The PDK used here is IHP SG13G2 with a modified .lib file: the timing, capacitance and power values were changed, while the .lef, .gds and wire RC files are unchanged. All results below are for the modified .lib, and differ from what the original PDK gives.

**config.mk**
```make
export PLATFORM = ihp-sg13g2
export DESIGN_NAME = fuel_pump_lock
export DESIGN_NICKNAME = d
export VERILOG_FILES = /design/src/rtl/fuel_pump_lock.sv
export SDC_FILE = /design/constraint.sdc
export NUM_CORES = 1
export LEC_CHECK = 0
export ABC_AREA = 1
export ABC_CLOCK_PERIOD_IN_PS = 1200
export BUFFER_PORTS_ARGS = -buffer_cell sg13g2_buf_4
export CORE_AREA = 20 20 83 86
export DETAILED_ROUTE_END_ITERATION = 10
export DIE_AREA = 0 0 103 106
export GPL_TIMING_DRIVEN = 0
export LIB_FILES = /design/modified/sg13g2_stdcell_typ_1p20V_25C.lib
export PLACE_DENSITY_LB_ADDON = 0.25
export SYNTH_ARGS = -nofsm -noshare
export SYNTH_HDL_FRONTEND = slang
export SYNTH_SLANG_ARGS = --single-unit
```
**constraint.sdc**
```tcl
create_clock -name clock -period 1.2 [get_ports clock]
set_input_delay 0.06 -clock clock [delete_from_list [all_inputs] [get_ports clock]]
set_output_delay 0.06 -clock clock [all_outputs]
set_load 0.01 [all_outputs]
```
**src/rtl/fuel_pump_lock.sv**
```systemverilog
// Fuel pump anti-theft interlock: brake edge plus hidden code inside a timed window enables the pump.
// Optional FUEL_PUMP_LOCK_ALARM_EN adds an alarm output that blinks while locked out.
module fuel_pump_lock #(
    parameter int unsigned          SW_WIDTH       = 4,
    parameter logic [SW_WIDTH-1:0]  UNLOCK_CODE    = 4'b1010,
    parameter int unsigned          MAX_TRIES      = 3,
    parameter int unsigned          WINDOW_CYCLES  = 16,
    parameter int unsigned          LOCKOUT_CYCLES = 64
) (
    input  logic                             clock,
    input  logic                             reset,
    input  logic                             brake,
    input  logic [SW_WIDTH-1:0]              hidden_sw,
    input  logic                             ignition,
    output logic                             fuel_pump,
    output logic                             locked_out,
    output logic [$clog2(MAX_TRIES+1)-1:0]   fail_count
`ifdef FUEL_PUMP_LOCK_ALARM_EN
    ,
    output logic                             alarm
`endif
);

    localparam int unsigned WC_W = $clog2(WINDOW_CYCLES);
    localparam int unsigned LC_W = $clog2(LOCKOUT_CYCLES + 1);
    localparam int unsigned FC_W = $clog2(MAX_TRIES + 1);

    localparam logic [WC_W-1:0] WIN_LAST  = WC_W'(WINDOW_CYCLES - 1);
    localparam logic [LC_W-1:0] LOCK_LAST = LC_W'(LOCKOUT_CYCLES - 1);
    localparam logic [FC_W-1:0] FC_MAX    = FC_W'(MAX_TRIES);
    localparam logic [FC_W-1:0] FC_LAST   = FC_W'(MAX_TRIES - 1);

    typedef enum logic [1:0] {S_OFF, S_ARMED, S_RUN, S_LOCKOUT} state_t;

    state_t          state, state_n;
    logic [WC_W-1:0] win_cnt, win_n;
    logic [LC_W-1:0] lock_cnt, lock_n;
    logic [FC_W-1:0] fail_n;
    logic            brake_q;
    logic            attempt;
    logic            match;

    // Only a fresh press counts; a pedal held across arming must be released first.
    assign attempt = brake & ~brake_q & (state == S_ARMED);
    assign match   = (hidden_sw == UNLOCK_CODE);

    always_comb begin
        state_n = state;
        win_n   = win_cnt;
        lock_n  = lock_cnt;
        fail_n  = fail_count;
        case (state)
            S_OFF: begin
                if (ignition) begin
                    state_n = S_ARMED;
                    win_n   = '0;
                end
            end
            S_ARMED: begin
                if (!ignition) begin
                    state_n = S_OFF;
                end else if (attempt && match) begin
                    state_n = S_RUN;
                    fail_n  = '0;
                end else if (attempt && fail_count >= FC_LAST) begin
                    state_n = S_LOCKOUT;
                    fail_n  = FC_MAX;
                end else if (attempt) begin
                    fail_n = fail_count + 1'b1;
                    // Hold at the last count so the timeout still fires next cycle.
                    if (win_cnt != WIN_LAST) win_n = win_cnt + 1'b1;
                end else if (win_cnt == WIN_LAST) begin
                    state_n = S_LOCKOUT;
                end else begin
                    win_n = win_cnt + 1'b1;
                end
            end
            S_RUN: begin
                if (!ignition) state_n = S_OFF;
            end
            S_LOCKOUT: begin
                if (lock_cnt == LOCK_LAST) begin
                    state_n = S_OFF;
                    fail_n  = '0;
                    lock_n  = '0;
                end else begin
                    lock_n = lock_cnt + 1'b1;
                end
            end
            default: state_n = S_OFF;
        endcase
    end

    // Outputs are registered from the next state so they track the state register exactly.
    always_ff @(posedge clock or negedge reset) begin
        if (!reset) begin
            state      <= S_OFF;
            win_cnt    <= '0;
            lock_cnt   <= '0;
            fail_count <= '0;
            brake_q    <= 1'b0;
            fuel_pump  <= 1'b0;
            locked_out <= 1'b0;
        end else begin
            state      <= state_n;
            win_cnt    <= win_n;
            lock_cnt   <= lock_n;
            fail_count <= fail_n;
            brake_q    <= brake;
            fuel_pump  <= (state_n == S_RUN);
            locked_out <= (state_n == S_LOCKOUT);
        end
    end

`ifdef FUEL_PUMP_LOCK_ALARM_EN
    logic [1:0] alarm_ph;

    // Alarm starts high on lockout entry and flips every fourth lockout cycle.
    always_ff @(posedge clock or negedge reset) begin
        if (!reset) begin
            alarm    <= 1'b0;
            alarm_ph <= '0;
        end else if (state_n == S_LOCKOUT) begin
            if (state != S_LOCKOUT) begin
                alarm    <= 1'b1;
                alarm_ph <= '0;
            end else begin
                alarm_ph <= alarm_ph + 1'b1;
                if (alarm_ph == 2'd3) alarm <= ~alarm;
            end
        end else begin
            alarm    <= 1'b0;
            alarm_ph <= '0;
        end
    end
`endif

endmodule

```
**ihp-sg13g2_excerpts/config.mk**
```make
# Excerpt of ihp-sg13g2/config.mk
# A value set with ?= is a default, which the design's own settings replace.
export DONT_USE_CELLS += \
sg13g2_lgcp_1 \
sg13g2_sighold \
sg13g2_slgcp_1 \
sg13g2_dfrbp_2
export IO_PLACER_V ?= Metal2
export IO_PLACER_H ?= Metal3
export CORE_MARGIN ?= 17.5
export PLACE_DENSITY ?= 0.65
export MIN_ROUTING_LAYER    ?= Metal2
export MAX_ROUTING_LAYER    ?= Metal5
```
**ihp-sg13g2_excerpts/tech.lef**
```lef
# Excerpt of ihp-sg13g2/lef/sg13g2_tech.lef
LAYER Metal2
  TYPE ROUTING ;
  DIRECTION VERTICAL ;
  PITCH 0.48 ;
  WIDTH 0.20 ;
END Metal2
LAYER Metal3
  TYPE ROUTING ;
  DIRECTION HORIZONTAL ;
  PITCH 0.42 ;
  WIDTH 0.20 ;
END Metal3
LAYER Metal4
  TYPE ROUTING ;
  DIRECTION VERTICAL ;
  PITCH 0.48 ;
  WIDTH 0.20 ;
END Metal4
LAYER Metal5
  TYPE ROUTING ;
  DIRECTION HORIZONTAL ;
  PITCH 0.42 ;
  WIDTH 0.20 ;
END Metal5
# Excerpt of ihp-sg13g2/lef/sg13g2_stdcell.lef
SITE CoreSite
  CLASS CORE ;
  SIZE 0.48 BY 3.78 ;
END CoreSite
```
**ihp-sg13g2_excerpts/setRC.tcl**
```tcl
# Excerpt of ihp-sg13g2/setRC.tcl
# kohm/um and pF/um, for estimates until the routed wires are extracted.
set_layer_rc -layer Metal2 -resistance 2.53519E-03 -capacitance 1.69121E-04
set_layer_rc -layer Metal3 -resistance 1.54329E-03 -capacitance 1.82832E-04
set_layer_rc -layer Metal4 -resistance 6.31424E-04 -capacitance 1.66454E-04
set_layer_rc -layer Metal5 -resistance 6.84051E-04 -capacitance 8.57431E-05
set_wire_rc -signal -resistance 2.07259E-03 -capacitance 1.73072E-04
set_wire_rc -clock -resistance 2.48603E-03 -capacitance 1.44812E-04
```
**ihp-sg13g2_excerpts/modified/cells.lib**
```liberty
/* modified .lib (not the original values) */
/* Excerpt of the modified library that the flow read. Cells: for some kinds of gate, the type with
   the most instances after synthesis of run 1. Some cells of the worst setup path after synthesis
   of run 1 are included. Delay tables are given for some arcs of that path, cut to the rows and
   columns near its slews and loads. The other tables are samples, cut to their first index points.
   Other cells, attributes and tables are omitted. */
/* /design/modified/sg13g2_stdcell_typ_1p20V_25C.lib (modified) */
library (sg13g2_stdcell_typ_1p20V_25C) {
  delay_model : table_lookup;
  capacitive_load_unit (1,pf);
  leakage_power_unit : "1pW";
  time_unit : "1ns";
  voltage_unit : "1V";
  nom_voltage : 1.2;
  power_lut_template (POWER_7x7ds1) {
    variable_1 : input_transition_time;
    variable_2 : total_output_net_capacitance;
  }
  lu_table_template (TIMING_DELAY_7x7ds1) {
    variable_1 : input_net_transition;
    variable_2 : total_output_net_capacitance;
  }
  power_lut_template (passive_POWER_7x1ds1) {
    variable_1 : input_transition_time;
  }
  cell (sg13g2_and2_1) {
    area : 9.072;
    cell_leakage_power : 243.57;
    pin (X) {
      direction : "output";
      function : "(A*B)";
      timing () {
        related_pin : "A";
        timing_sense : positive_unate;
        timing_type : combinational;
        cell_rise (TIMING_DELAY_7x7ds1) {
          index_1 ("0.0186, 0.0966, 0.174");
          index_2 ("0.001, 0.0234");
          values ( \
            "0.0596677, 0.121574", \
            "0.0886385, 0.151421", \
            "0.10765, 0.171176" \
          );
        }
      }
    }
    pin (A) {
      direction : "input";
      capacitance : 0.00190692;
    }
    pin (B) {
      direction : "input";
      capacitance : 0.00190209;
    }
  }
  cell (sg13g2_dfrbpq_1) {
    area : 48.9888;
    cell_leakage_power : 995.506;
    pin (Q) {
      direction : "output";
      function : "IQ";
      timing () {
        related_pin : "CLK";
        timing_sense : non_unate;
        timing_type : rising_edge;
        cell_rise (TIMING_DELAY_7x7ds1) {
          index_1 ("0.0186, 0.0966, 0.174");
          index_2 ("0.001, 0.0234, 0.039");
          values ( \
            "0.154749, 0.21934, 0.262223", \
            "0.191944, 0.257105, 0.300103", \
            "0.217356, 0.282398, 0.325384" \
          );
        }
      }
    }
    pin (CLK) {
      direction : "input";
      capacitance : 0.00232653;
      internal_power () {
        rise_power (passive_POWER_7x1ds1) {
          index_1 ("0.0186, 0.0966, 0.174");
          values ( \
            "0.0122619, 0.0118332, 0.0118625" \
          );
        }
      }
    }
    pin (D) {
      direction : "input";
      capacitance : 0.00119248;
    }
    pin (RESET_B) {
      direction : "input";
      capacitance : 0.00427279;
    }
    ff (IQ,IQN) {
      clear : "RESET_B'";
      clocked_on : "CLK";
      next_state : "D";
    }
  }
  cell (sg13g2_inv_1) {
    area : 5.4432;
    cell_leakage_power : 78.124;
    pin (Y) {
      direction : "output";
      function : "!(A)";
      timing () {
        related_pin : "A";
        timing_sense : negative_unate;
        timing_type : combinational;
        cell_fall (TIMING_DELAY_7x7ds1) {
          index_1 ("0.0186, 0.0966");
          index_2 ("0.001, 0.0234");
          values ( \
            "0.0153105, 0.0555541", \
            "0.0305568, 0.0907445" \
          );
        }
      }
    }
    pin (A) {
      direction : "input";
      capacitance : 0.00240866;
    }
  }
  cell (sg13g2_nand2_1) {
    area : 7.2576;
    cell_leakage_power : 121.868;
    pin (Y) {
      direction : "output";
      function : "!(A*B)";
      timing () {
        related_pin : "A";
        timing_sense : negative_unate;
        timing_type : combinational;
        cell_fall (TIMING_DELAY_7x7ds1) {
          index_1 ("0.0966, 0.174, 0.3294");
          index_2 ("0.001, 0.0234, 0.039");
          values ( \
            "0.0460501, 0.144071, 0.200254", \
            "0.0572222, 0.175042, 0.235065", \
            "0.0725006, 0.223725, 0.29414" \
          );
        }
      }
      internal_power () {
        related_pin : "B";
        rise_power (POWER_7x7ds1) {
          index_1 ("0.0186, 0.0966, 0.174");
          index_2 ("0.001, 0.0234, 0.039");
          values ( \
            "0.00255114, 0.0027441, 0.00271182", \
            "0.00235163, 0.00256606, 0.00257286", \
            "0.00250378, 0.00248541, 0.00253394" \
          );
        }
      }
    }
    pin (A) {
      direction : "input";
      capacitance : 0.00268391;
    }
    pin (B) {
      direction : "input";
      capacitance : 0.00276965;
    }
  }
  cell (sg13g2_nand2_2) {
    area : 10.8864;
    pin (Y) {
      direction : "output";
      function : "!(A*B)";
      timing () {
        related_pin : "A";
        timing_sense : negative_unate;
        timing_type : combinational;
        cell_fall (TIMING_DELAY_7x7ds1) {
          index_1 ("0.0186, 0.0966, 0.174");
          index_2 ("0.001, 0.0468");
          values ( \
            "0.0241503, 0.111784", \
            "0.0423379, 0.1478", \
            "0.0525997, 0.179083" \
          );
        }
      }
    }
    pin (A) {
      direction : "input";
      capacitance : 0.00520021;
    }
    pin (B) {
      direction : "input";
      capacitance : 0.00531321;
    }
  }
  cell (sg13g2_nand3_1) {
    area : 9.072;
    pin (Y) {
      direction : "output";
      function : "!(A*B*C)";
      timing () {
        related_pin : "A";
        timing_sense : negative_unate;
        timing_type : combinational;
        cell_fall (TIMING_DELAY_7x7ds1) {
          index_1 ("0.0186, 0.0966");
          index_2 ("0.001, 0.0234, 0.039");
          values ( \
            "0.0382188, 0.156811, 0.237776", \
            "0.0603959, 0.18886, 0.270286" \
          );
        }
      }
    }
    pin (A) {
      direction : "input";
      capacitance : 0.00267819;
    }
    pin (B) {
      direction : "input";
      capacitance : 0.00279883;
    }
    pin (C) {
      direction : "input";
      capacitance : 0.00277063;
    }
  }
  cell (sg13g2_nor2_1) {
    area : 7.2576;
    cell_leakage_power : 151.75;
    pin (Y) {
      direction : "output";
      function : "!(A+B)";
    }
    pin (A) {
      direction : "input";
      capacitance : 0.00228051;
    }
    pin (B) {
      direction : "input";
      capacitance : 0.00218929;
    }
  }
  cell (sg13g2_nor2_2) {
    area : 10.8864;
    pin (Y) {
      direction : "output";
      function : "!(A+B)";
      timing () {
        related_pin : "A";
        timing_sense : negative_unate;
        timing_type : combinational;
        cell_rise (TIMING_DELAY_7x7ds1) {
          index_1 ("0.0186, 0.0966, 0.174");
          index_2 ("0.001, 0.0234");
          values ( \
            "0.0413643, 0.111513", \
            "0.0658645, 0.143743", \
            "0.0783199, 0.168767" \
          );
        }
      }
    }
    pin (A) {
      direction : "input";
      capacitance : 0.00435249;
    }
    pin (B) {
      direction : "input";
      capacitance : 0.00420324;
    }
  }
  cell (sg13g2_o21ai_1) {
    area : 9.072;
    cell_leakage_power : 230.485;
    pin (Y) {
      direction : "output";
      function : "!((A1+A2)*B1)";
      timing () {
        related_pin : "A2";
        timing_sense : negative_unate;
        timing_type : combinational;
        cell_rise (TIMING_DELAY_7x7ds1) {
          index_1 ("0.0186, 0.0966");
          index_2 ("0.001, 0.0234");
          values ( \
            "0.0385993, 0.1428", \
            "0.0580123, 0.166315" \
          );
        }
      }
      internal_power () {
        related_pin : "B1";
        rise_power (POWER_7x7ds1) {
          index_1 ("0.0186, 0.0966");
          index_2 ("0.001, 0.0234");
          values ( \
            "0.00172614, 0.00224959", \
            "0.00156982, 0.00200902" \
          );
        }
      }
    }
    pin (A1) {
      direction : "input";
      capacitance : 0.00252866;
    }
    pin (A2) {
      direction : "input";
      capacitance : 0.00250545;
    }
    pin (B1) {
      direction : "input";
      capacitance : 0.00240722;
    }
  }
  cell (sg13g2_xnor2_1) {
    area : 14.5152;
    cell_leakage_power : 436.278;
    pin (Y) {
      direction : "output";
      function : "!(A^B)";
      timing () {
        related_pin : "A";
        timing_sense : non_unate;
        timing_type : combinational;
        cell_rise (TIMING_DELAY_7x7ds1) {
          index_1 ("0.0186, 0.0966");
          index_2 ("0.001, 0.0234, 0.039");
          values ( \
            "0.0342695, 0.117441, 0.174099", \
            "0.0516208, 0.137707, 0.194594" \
          );
        }
      }
    }
    pin (A) {
      direction : "input";
      capacitance : 0.00505961;
    }
    pin (B) {
      direction : "input";
      capacitance : 0.00457948;
    }
  }
}
```
Results with the modified .lib:
# == Cells and area after synthesis of run 1, for the excerpt's cell types ==
# synth_cell_usage
cell_type,n,total_area_um2
o21ai_1,19,172.4
nand2_1,19,137.9
dfrbpq_1,18,881.8
inv_1,18,98.0
nand3_1,12,108.9
xnor2_1,5,72.6
nor2_1,5,36.3
nand2_2,4,43.5
nor2_2,2,21.8
and2_1,1,9.1
types not in the excerpt (5),8,87.1
all cells,111,1669.2

# == Cell delays on the worst setup path before layout of run 1 ==
# No wires, ideal clock.
# synth_path_start
kind,register to register
launch_clk_at_ns,0.0000
# synth_path_arcs
cell_type,arc,edge_in_out,input_transition_ns,load_pF,cell_delay_ns,out_arrival_ns
dfrbpq_1,CLK -> Q,rise -> rise,0.0000,0.0133,0.1812,0.1812
nand2_2,A -> Y,rise -> fall,0.0636,0.0067,0.0468,0.2280
nor2_2,A -> Y,fall -> rise,0.0352,0.0108,0.0781,0.3061
nand3_1,A -> Y,rise -> fall,0.0673,0.0047,0.0728,0.3789
o21ai_1,A2 -> Y,fall -> rise,0.0619,0.0112,0.0977,0.4766
nand2_1,A -> Y,rise -> fall,0.0979,0.0049,0.0634,0.5400
o21ai_1,A1 -> Y,fall -> rise,0.0471,0.0024,0.0578,0.5978
inv_1,A -> Y,rise -> fall,0.0419,0.0012,0.0203,0.6181
# synth_path_end
arrival_time_ns,0.6181
required_ns,1.0864
slack_ns,0.4683

Results with the modified .lib:
==> metrics, run 1 <==
status=finished, final reports clean; CP Capture Type=flop; commonest cells in the netlist=nand2_1 (19), o21ai_1 (19), dfrbpq_1 (18), inv_1 (18), nand3_1 (12); Setup-failing EPs final=0; core area=0.00377 sq mm; root buf cell=buf_2; Post-Syn Instances=111; initial DRC count=33; Global Route Usage Sum=0.0395; Clock Path Buffers=2; pin count of the biggest net entering global routing=9; Post-Route WL=2.69 mm; number of CTS-inserted buffers=5; CP max-delay cell=dlygate4sd3_1; Metal2 WL=1.53 mm; Hold/Removal Path Class=input pin to asynchronous set/reset pin; Static Leakage=260 nW; slowest stage delay, CP=0.36 ns; Worst VDD drop=0.00313 V; Post-Syn Area=0.00167 sq mm; Critical Path AT=0.94 ns; clk_skew=0.0152 ns; Metal3 routed WL=1.15 mm; # clock sinks=18; ratio of cells with drive above 1 in the final layout=0.174; IO Count=12; dpl hpwl=2.08 mm; CP cell instances=dlygate4sd3_1, buf_4, inv_1, nor2_1, and2_1, o21ai_1, nand4_1, o21ai_1; Synth warnings=1; Synth Net Count=119; via count=738; Via density=5.59; WL per Instance=20.3 um; initial antenna violation count=0; Main synth FF type=dfrbpq_1; Final period util=0.742; gr ovfl total=0; Inserted Diodes=0; normalized max-slew margin=0.916; max layer used=Metal4; flop-to-flop setup slack=0.32 ns; Pwr Density=568 mW/mm^2; WHS=0.0629 ns; first-pass GRT wire length=4.50 mm; Die Ht=106 um; Most common cell on crit path=o21ai_1; part of the Yosys area used for sequential elements=0.528; Area Growth Syn to Fin=14.8%; Hold Vio Cnt, Final=0; Clock transition at path regs=0.05 ns; final max-slew violation count=0; CP max FO=4; count of cell types in the netlist=15; Synth top area share=0.528; initial core utilization=0.442; Clock Latency Late Sink=0.19 ns; Pre-Repair DR Iteration Count=4; number of resized instances in the post-cts repair step=0; Max-Cap Viols=0; row count=16; Final ANT Viol Nets=0; critical path class=input pin to flop; synth top area cells=dfrbpq_1 (53%), o21ai_1 (10%), nand2_1 (8.3%), nand3_1 (6.5%), inv_1 (5.9%); # DRC=0; flops & latches, synth=18; Avg Inst Size Synth=15.0 sq um; end of the worst register-to-register path=fuel_pump; Tapcell Cnt=0; Synth area leader=dfrbpq_1; fmax=1.12 GHz; RSZ-0062 raised after global routing=false; worst slew pin tran=0.211 ns; RePlAce Congestion=0.474; TritonCTS clock tree=built; I/O Buffers=11; Final min period=0.891 ns; vias in the first global route=788; crit start category=input pin; R2R cell count=9; Fin Setup TNS=0 ns; final-stage net count=140; number of fill cells=227; DR WL Metal4=5 um; worst r2r src=state[0]; max-fanout violation count=0; Die Area=0.0109 sq mm; data required time of the worst path=1.25 ns; Die Wd=103 um; H-tree lvl count=2
==> flip-flops by register name (all words and copies together), names as in the netlist <==
name / count
fuel_pump: 1
win_cnt: 4
brake_q: 1
locked_out: 1
fail_count: 2
state: 2
lock_cnt: 7
==> metal layers <==
layer   global-route usage  vias up
Metal1                   -      409
Metal5                   0        -
Metal4                   0        0
Metal2               0.107      323
Metal3              0.0583        6
==> through the flow <==
step	worst slack, ns	utilization	power [mW]	instance area, sq um	instances
after detailed placement	0.341	0.488	0.903	1840	124
after global routing	0.203	0.508	1.12	1920	132
after global placement	0.369	0.485	0.901	1830	122
final	0.309	0.508	1.09	1920	132
after floorplan	0.468	-	0.883	1670	111
after CTS	0.306	0.508	1.10	1920	132
==> worst max-delay path, delay by kind of cell <==
family,cells,cell delay (ns)
AOI/OAI and AO/OA,2,0.13
and+or+nand+nor,3,0.30
buffers and inverters,3,0.46
==> timing repair <==
| action | 4_1_cts | 5_1_grt |
|---|---|---|
| setup endpoints to repair | 0 | 0 |
| hold buffers | 1 | 0 |
| hold endpoints to repair | 1 | 0 |
| setup buffers | 0 | 0 |
==> layout make-up <==
class                      count  area, sq um  share of cell area
timing repair buffer          14          191              0.0994
clock inverter                 2         10.9             0.00568
clock buffer                   5         45.4              0.0237
inverter                      19          109              0.0568
sequential                    18          882               0.460
multi-input combinational     74          679               0.354
==> layout by cell type (no fill, tap or decap), types with 2 or more instances in the layout <==
cell type / Yosys / final
nand2b_1: 3 / 3
nand4_1: 2 / 2
o21ai_1: 19 / 19
nand3_1: 12 / 12
nor2_2: 2 / 2
buf_1: 0 / 2
inv_1: 18 / 20
nand2_2: 4 / 4
buf_2: 0 / 5
xnor2_1: 5 / 5
buf_4: 0 / 11
dfrbpq_1: 18 / 18
nor2_1: 5 / 5
nand2_1: 19 / 19
==> power breakdown <==
group	switching, mW	internal [mW]
combinational	0.0118	0.0134
clock	0.124	0.0723
sequential	0.000346	0.866
==> cell families after synthesis <==
logic type | after synthesis | share of synthesized area
and+or+nand+nor | 49 | 0.251
AOI/OAI and AO/OA | 19 | 0.103
buffers and inverters | 19 | 0.0652
DFF | 18 | 0.528
xor gates and xnor gates | 6 | 0.0522
==> worst max-delay path by stage <==
stage               slack (ns)         from  cells past startpoint          to
global placement          0.37     state[0]                      9  locked_out
CTS                       0.31     state[1]                      8   fuel_pump
detailed placement        0.34     state[0]                      9   fuel_pump
floorplan                 0.47  lock_cnt[1]                      7   fuel_pump
finish                    0.31        brake                      8  win_cnt[0]
global route              0.20     state[1]                      8   fuel_pump
(Power assumes the default switching activity.)
==> run 2: changes to the inputs <==
--- a/config.mk
+++ b/config.mk
@@ -6,7 +6,7 @@
 export NUM_CORES = 1
 export LEC_CHECK = 0
 export ABC_AREA = 1
-export ABC_CLOCK_PERIOD_IN_PS = 1200
+export ABC_CLOCK_PERIOD_IN_PS = 900
 export BUFFER_PORTS_ARGS = -buffer_cell sg13g2_buf_4
 export CORE_AREA = 20 20 83 86
 export DETAILED_ROUTE_END_ITERATION = 10
==> constraint.sdc (replaced) <==
create_clock -name clock -period 0.9 [get_ports clock]
set_input_delay 0.045 -clock clock [delete_from_list [all_inputs] [get_ports clock]]
set_output_delay 0.045 -clock clock [all_outputs]
set_load 0.01 [all_outputs]
Results with the modified .lib:
==> metrics, run 2 (synthesis results as in run 1) <==
status=finished, final reports clean; pin count of the biggest net entering global routing=9; Logic pwr share=0.023; Clock transition at path regs=0.05 ns; Hold Vio Cnt, Final=0; Non-Filler Instances=138; crit start category=input pin; # DRC=0; Setup-failing EPs final=0; Static Leakage=254 nW; normalized max-slew margin=0.915; Sw Share=0.127; PnR Total Power=1.46 mW; Pwr Density=737 mW/mm^2; Post-Route WL=2.77 mm; critical path class=input pin to flop; Place WS=0.0405 ns; final-stage net count=146; first-pass GRT wire length=4.50 mm; Final period util=0.954; clk_skew=0.0174 ns; final max-slew violation count=0; Critical Path AT=0.92 ns; fmax=1.17 GHz; initial DRC count=40; core area=0.00377 sq mm; Pre-Repair DR Iteration Count=4; Reg with most FFs=lock_cnt; Global Route Usage Sum=0.0395; root buf cell=buf_2; Die Area=0.0109 sq mm; Clock Latency Late Sink=0.19 ns; Clock Path Buffers=2; WL per Instance=20.1 um; Max-Cap Viols=0; Die Ht=106 um; number of CTS-inserted buffers=5; Worst Slack Setup Final=0.0418 ns; initial antenna violation count=0; Area Growth Syn to Fin=18.4%; Fin Setup TNS=0 ns; CP Capture Type=flop; Final ANT Viol Nets=0; Die Wd=103 um; I/O Buffers=11; Post-Place Cells=124; vias in the first global route=788; TritonCTS clock tree=built; IO Count=12; Via density=5.54; WHS=0.0468 ns; Reg power frac=0.794; Psw=185 uW; Worst VDD drop=0.00428 V; Regs by FF count=lock_cnt: 7 flops, win_cnt: 4 flops; ratio of cells with drive above 1 in the final layout=0.203; internal power=1.27 mW; Final Core Density=0.524; Inserted Diodes=0; Final min period=0.858 ns; CP max FO=4; dpl hpwl=2.08 mm; Hold/Removal Path Class=input pin to asynchronous set/reset pin; Clk network pwr share=0.182; H-tree lvl count=2; DP Area=0.00184 sq mm; # clock sinks=18; gr ovfl total=0; data required time of the worst path=0.96 ns; RePlAce Congestion=0.474; initial core utilization=0.442; most frequent cells in the layout=inv_1 (20), nand2_1 (19), o21ai_1 (19); commonest non-fill, non-tap cell in the layout=inv_1; worst slew pin tran=0.213 ns; row count=16; via count=765; Finished Cell Area=0.00198 sq mm; Tapcell Cnt=0; number of flip-flops under the largest register name=7; max-fanout violation count=0
## run 2: area by class of cell
class | count | area (sq um)
repair buffers | 20 | 241
multi-input cells | 74 | 682
flip-flops and latches | 18 | 887
inverters | 19 | 109
clock inverters | 2 | 10.9
clock buffers | 5 | 45.4
fillers | 222 | 1800
## run 2: path summary, 6_finish.rpt
path / from / endpoint / slack [ns] / cells after the start
max: brake / win_cnt[0] / 0.04 / 9
min: reset / lock_cnt[3] / 0.05 / 1
max reg2reg: state[0] / win_cnt[0] / 0.05 / 7
min reg2reg: lock_cnt[3] / lock_cnt[3] / 0.26 / 1
max in group asynchronous: reset / win_cnt[1] / 0.34 / 3
min in group clock: ignition / state[0] / 0.05 / 3
## run 2: worst max-delay path, stage by stage
cell           delay, ns
dlygate4sd3_1       0.36
buf_4               0.08
inv_1               0.03
nor2_2              0.03
and2_1              0.07
o21ai_1             0.05
nand4_1             0.11
buf_4               0.10
o21ai_1             0.05
## run 2: repair_timing
action | in CTS | in global routing
setup buffers | 0 | 6
setup endpoints to repair | 0 | 8
hold buffers | 1 | 0
endpoints found under the hold margin | 1 | 0
gates resized for setup | 0 | 4
## run 2: routing by layer
metal	share of wire	track usage	routed length (um)	vias to the layer above
Metal5	0	0	0	-
Metal4	0.011	0	31	0
Metal3	0.42	0.0583	1160	8
Metal2	0.57	0.107	1580	335
Metal1	-	-	-	422
## run 2: power groups by stage
stage          combinational [mW]  clock [mW]  sequential, mW
4_1_cts                    0.0348       0.273            1.15
3_5_place_dp               0.0321           0            1.17
5_1_grt                    0.0382       0.305            1.15
3_3_place_gp               0.0298           0            1.17
6_report                   0.0341       0.265            1.16
2_1_floorplan             0.00475           0            1.17
==> run 3: changes to the inputs <==
--- a/config.mk
+++ b/config.mk
@@ -8,9 +8,9 @@
 export ABC_AREA = 1
 export ABC_CLOCK_PERIOD_IN_PS = 900
 export BUFFER_PORTS_ARGS = -buffer_cell sg13g2_buf_4
-export CORE_AREA = 20 20 83 86
+export CORE_AREA = 18 18 81 84
 export DETAILED_ROUTE_END_ITERATION = 10
-export DIE_AREA = 0 0 103 106
+export DIE_AREA = 0 0 99 102
 export GPL_TIMING_DRIVEN = 0
 export LIB_FILES = /design/modified/sg13g2_stdcell_typ_1p20V_25C.lib
 export PLACE_DENSITY_LB_ADDON = 0.25
Results with the modified .lib:
==> metrics, run 3 (synthesis results as in run 1) <==
vias in the first global route=781; number of fill cells=247; CP Capture Type=flop; Final Core Density=0.496; dpl hpwl=2.02 mm; DP Area=0.00184 sq mm; initial core utilization=0.416; Post-Route WL=2.83 mm; worst slew pin tran=0.220 ns; commonest non-fill, non-tap cell in the layout=inv_1; Worst VDD drop=0.00504 V; final-stage net count=147; normalized max-slew margin=0.912; gr ovfl total=0; most frequent cells in the layout=inv_1 (20), nand2_1 (19), o21ai_1 (19); Clock Path Buffers=2; Die Wd=99 um; initial DRC count=39; TritonCTS clock tree=built; Clock Latency Late Sink=0.18 ns; core area=0.00401 sq mm; first-pass GRT wire length=4.62 mm; slowest stage delay, CP=0.36 ns; CP max-delay cell=dlygate4sd3_1; Hold Vio Cnt, Final=0; CP max FO=4; Regs by FF count=lock_cnt: 7 flops, win_cnt: 4 flops; Die Ht=102 um; Via density=5.53; critical path class=input pin to flop; Final min period=0.860 ns; clk_skew=0.0128 ns; root buf cell=buf_2; max-fanout violation count=0; WL per Instance=20.4 um; final max-slew violation count=0; Finished Cell Area=0.00199 sq mm; Die Area=0.0101 sq mm; Static Leakage=283 nW; Tapcell Cnt=0; Global Route Usage Sum=0.0436; number of flip-flops under the largest register name=7; status=finished, final reports clean; Clock transition at path regs=0.05 ns; Reg with most FFs=lock_cnt; initial antenna violation count=0; Setup-failing EPs final=0; IO Count=12; Max-Cap Viols=0; Pwr Density=729 mW/mm^2; RSZ-0062 raised after global routing=true; crit start category=input pin; I/O Buffers=11; row count=17; Inserted Diodes=0; # clock sinks=18; Hold/Removal Path Class=input pin to asynchronous set/reset pin; # DRC=0; data required time of the worst path=0.96 ns; number of CTS-inserted buffers=5; Critical Path AT=0.92 ns; via count=769; CP cell instances=dlygate4sd3_1, buf_4, inv_1, nor2_2, and2_1, o21ai_1, nand4_1, buf_4, o21ai_1; pin count of the biggest net entering global routing=9; Area Growth Syn to Fin=19.2%; Final period util=0.956; ratio of cells with drive above 1 in the final layout=0.223; PnR Total Power=1.45 mW; H-tree lvl count=2; fmax=1.16 GHz; RePlAce Congestion=0.454; Final ANT Viol Nets=0; Pre-Repair DR Iteration Count=4
[run 3: stage by stage]
stage	std cells	worst slack, ns	TNS [ns]	hold slack (ns)
2_1_floorplan	111	0.168	0	0.0769
3_3_place_gp	122	0.0700	0	0.143
3_5_place_dp	124	0.0372	0	0.144
4_1_cts	134	0.0327	0	0.0439
5_1_grt	139	-0.0450	-0.192	0.0298
6_report	139	0.0395	0	0.0475
[run 3: power by group]
part	switching, mW	total [mW]	internal, mW
sequential	0.00111	1.16	1.16
combinational	0.0163	0.0346	0.0182
clock	0.162	0.258	0.0963
total	0.179	1.45	1.27
[run 3: area by class of cell]
cell class,instances,area (sq um),area share
Multi-Input combinational cell,74,686,0.345
Clock buffer,5,45.4,0.0228
Sequential cell,18,887,0.446
Clock inverter,2,10.9,0.00547
Inverter,19,109,0.0547
Timing Repair Buffer,21,252,0.127
[run 3: path summary, 6_finish.rpt]
check	to	slack, ns	depth (start not counted)	start
min in group clock	state[0]	0.06	3	ignition
setup reg to reg	locked_out	0.08	7	lock_cnt[1]
hold / removal	state[1]	0.05	1	reset
hold reg to reg	lock_cnt[6]	0.26	2	lock_cnt[6]
max in group asynchronous	fuel_pump	0.33	3	reset
setup / recovery	win_cnt[1]	0.04	9	brake
[run 3: layer usage]
layer	vias up	routed length, um	global-route usage
Metal1	424	-	-
Metal2	334	1650	0.115
Metal3	11	1130	0.0635
Metal4	0	53	0.00141
Metal5	-	0	0
[run 3: repair_timing]
action	4_1_cts	5_1_grt
pin swaps	2	7
setup buffers	2	5
setup endpoints to repair	1	8
endpoints found under the hold margin	1	0
resized for setup	0	5
hold buffers	1	0
[run 3: worst max-delay path, delay by kind of cell]
| family | cells | cell delay, ns |
|---|---|---|
| and+or+nand+nor | 3 | 0.21 |
| AOI/OAI and AO/OA | 2 | 0.09 |
| buffers and inverters | 4 | 0.57 |
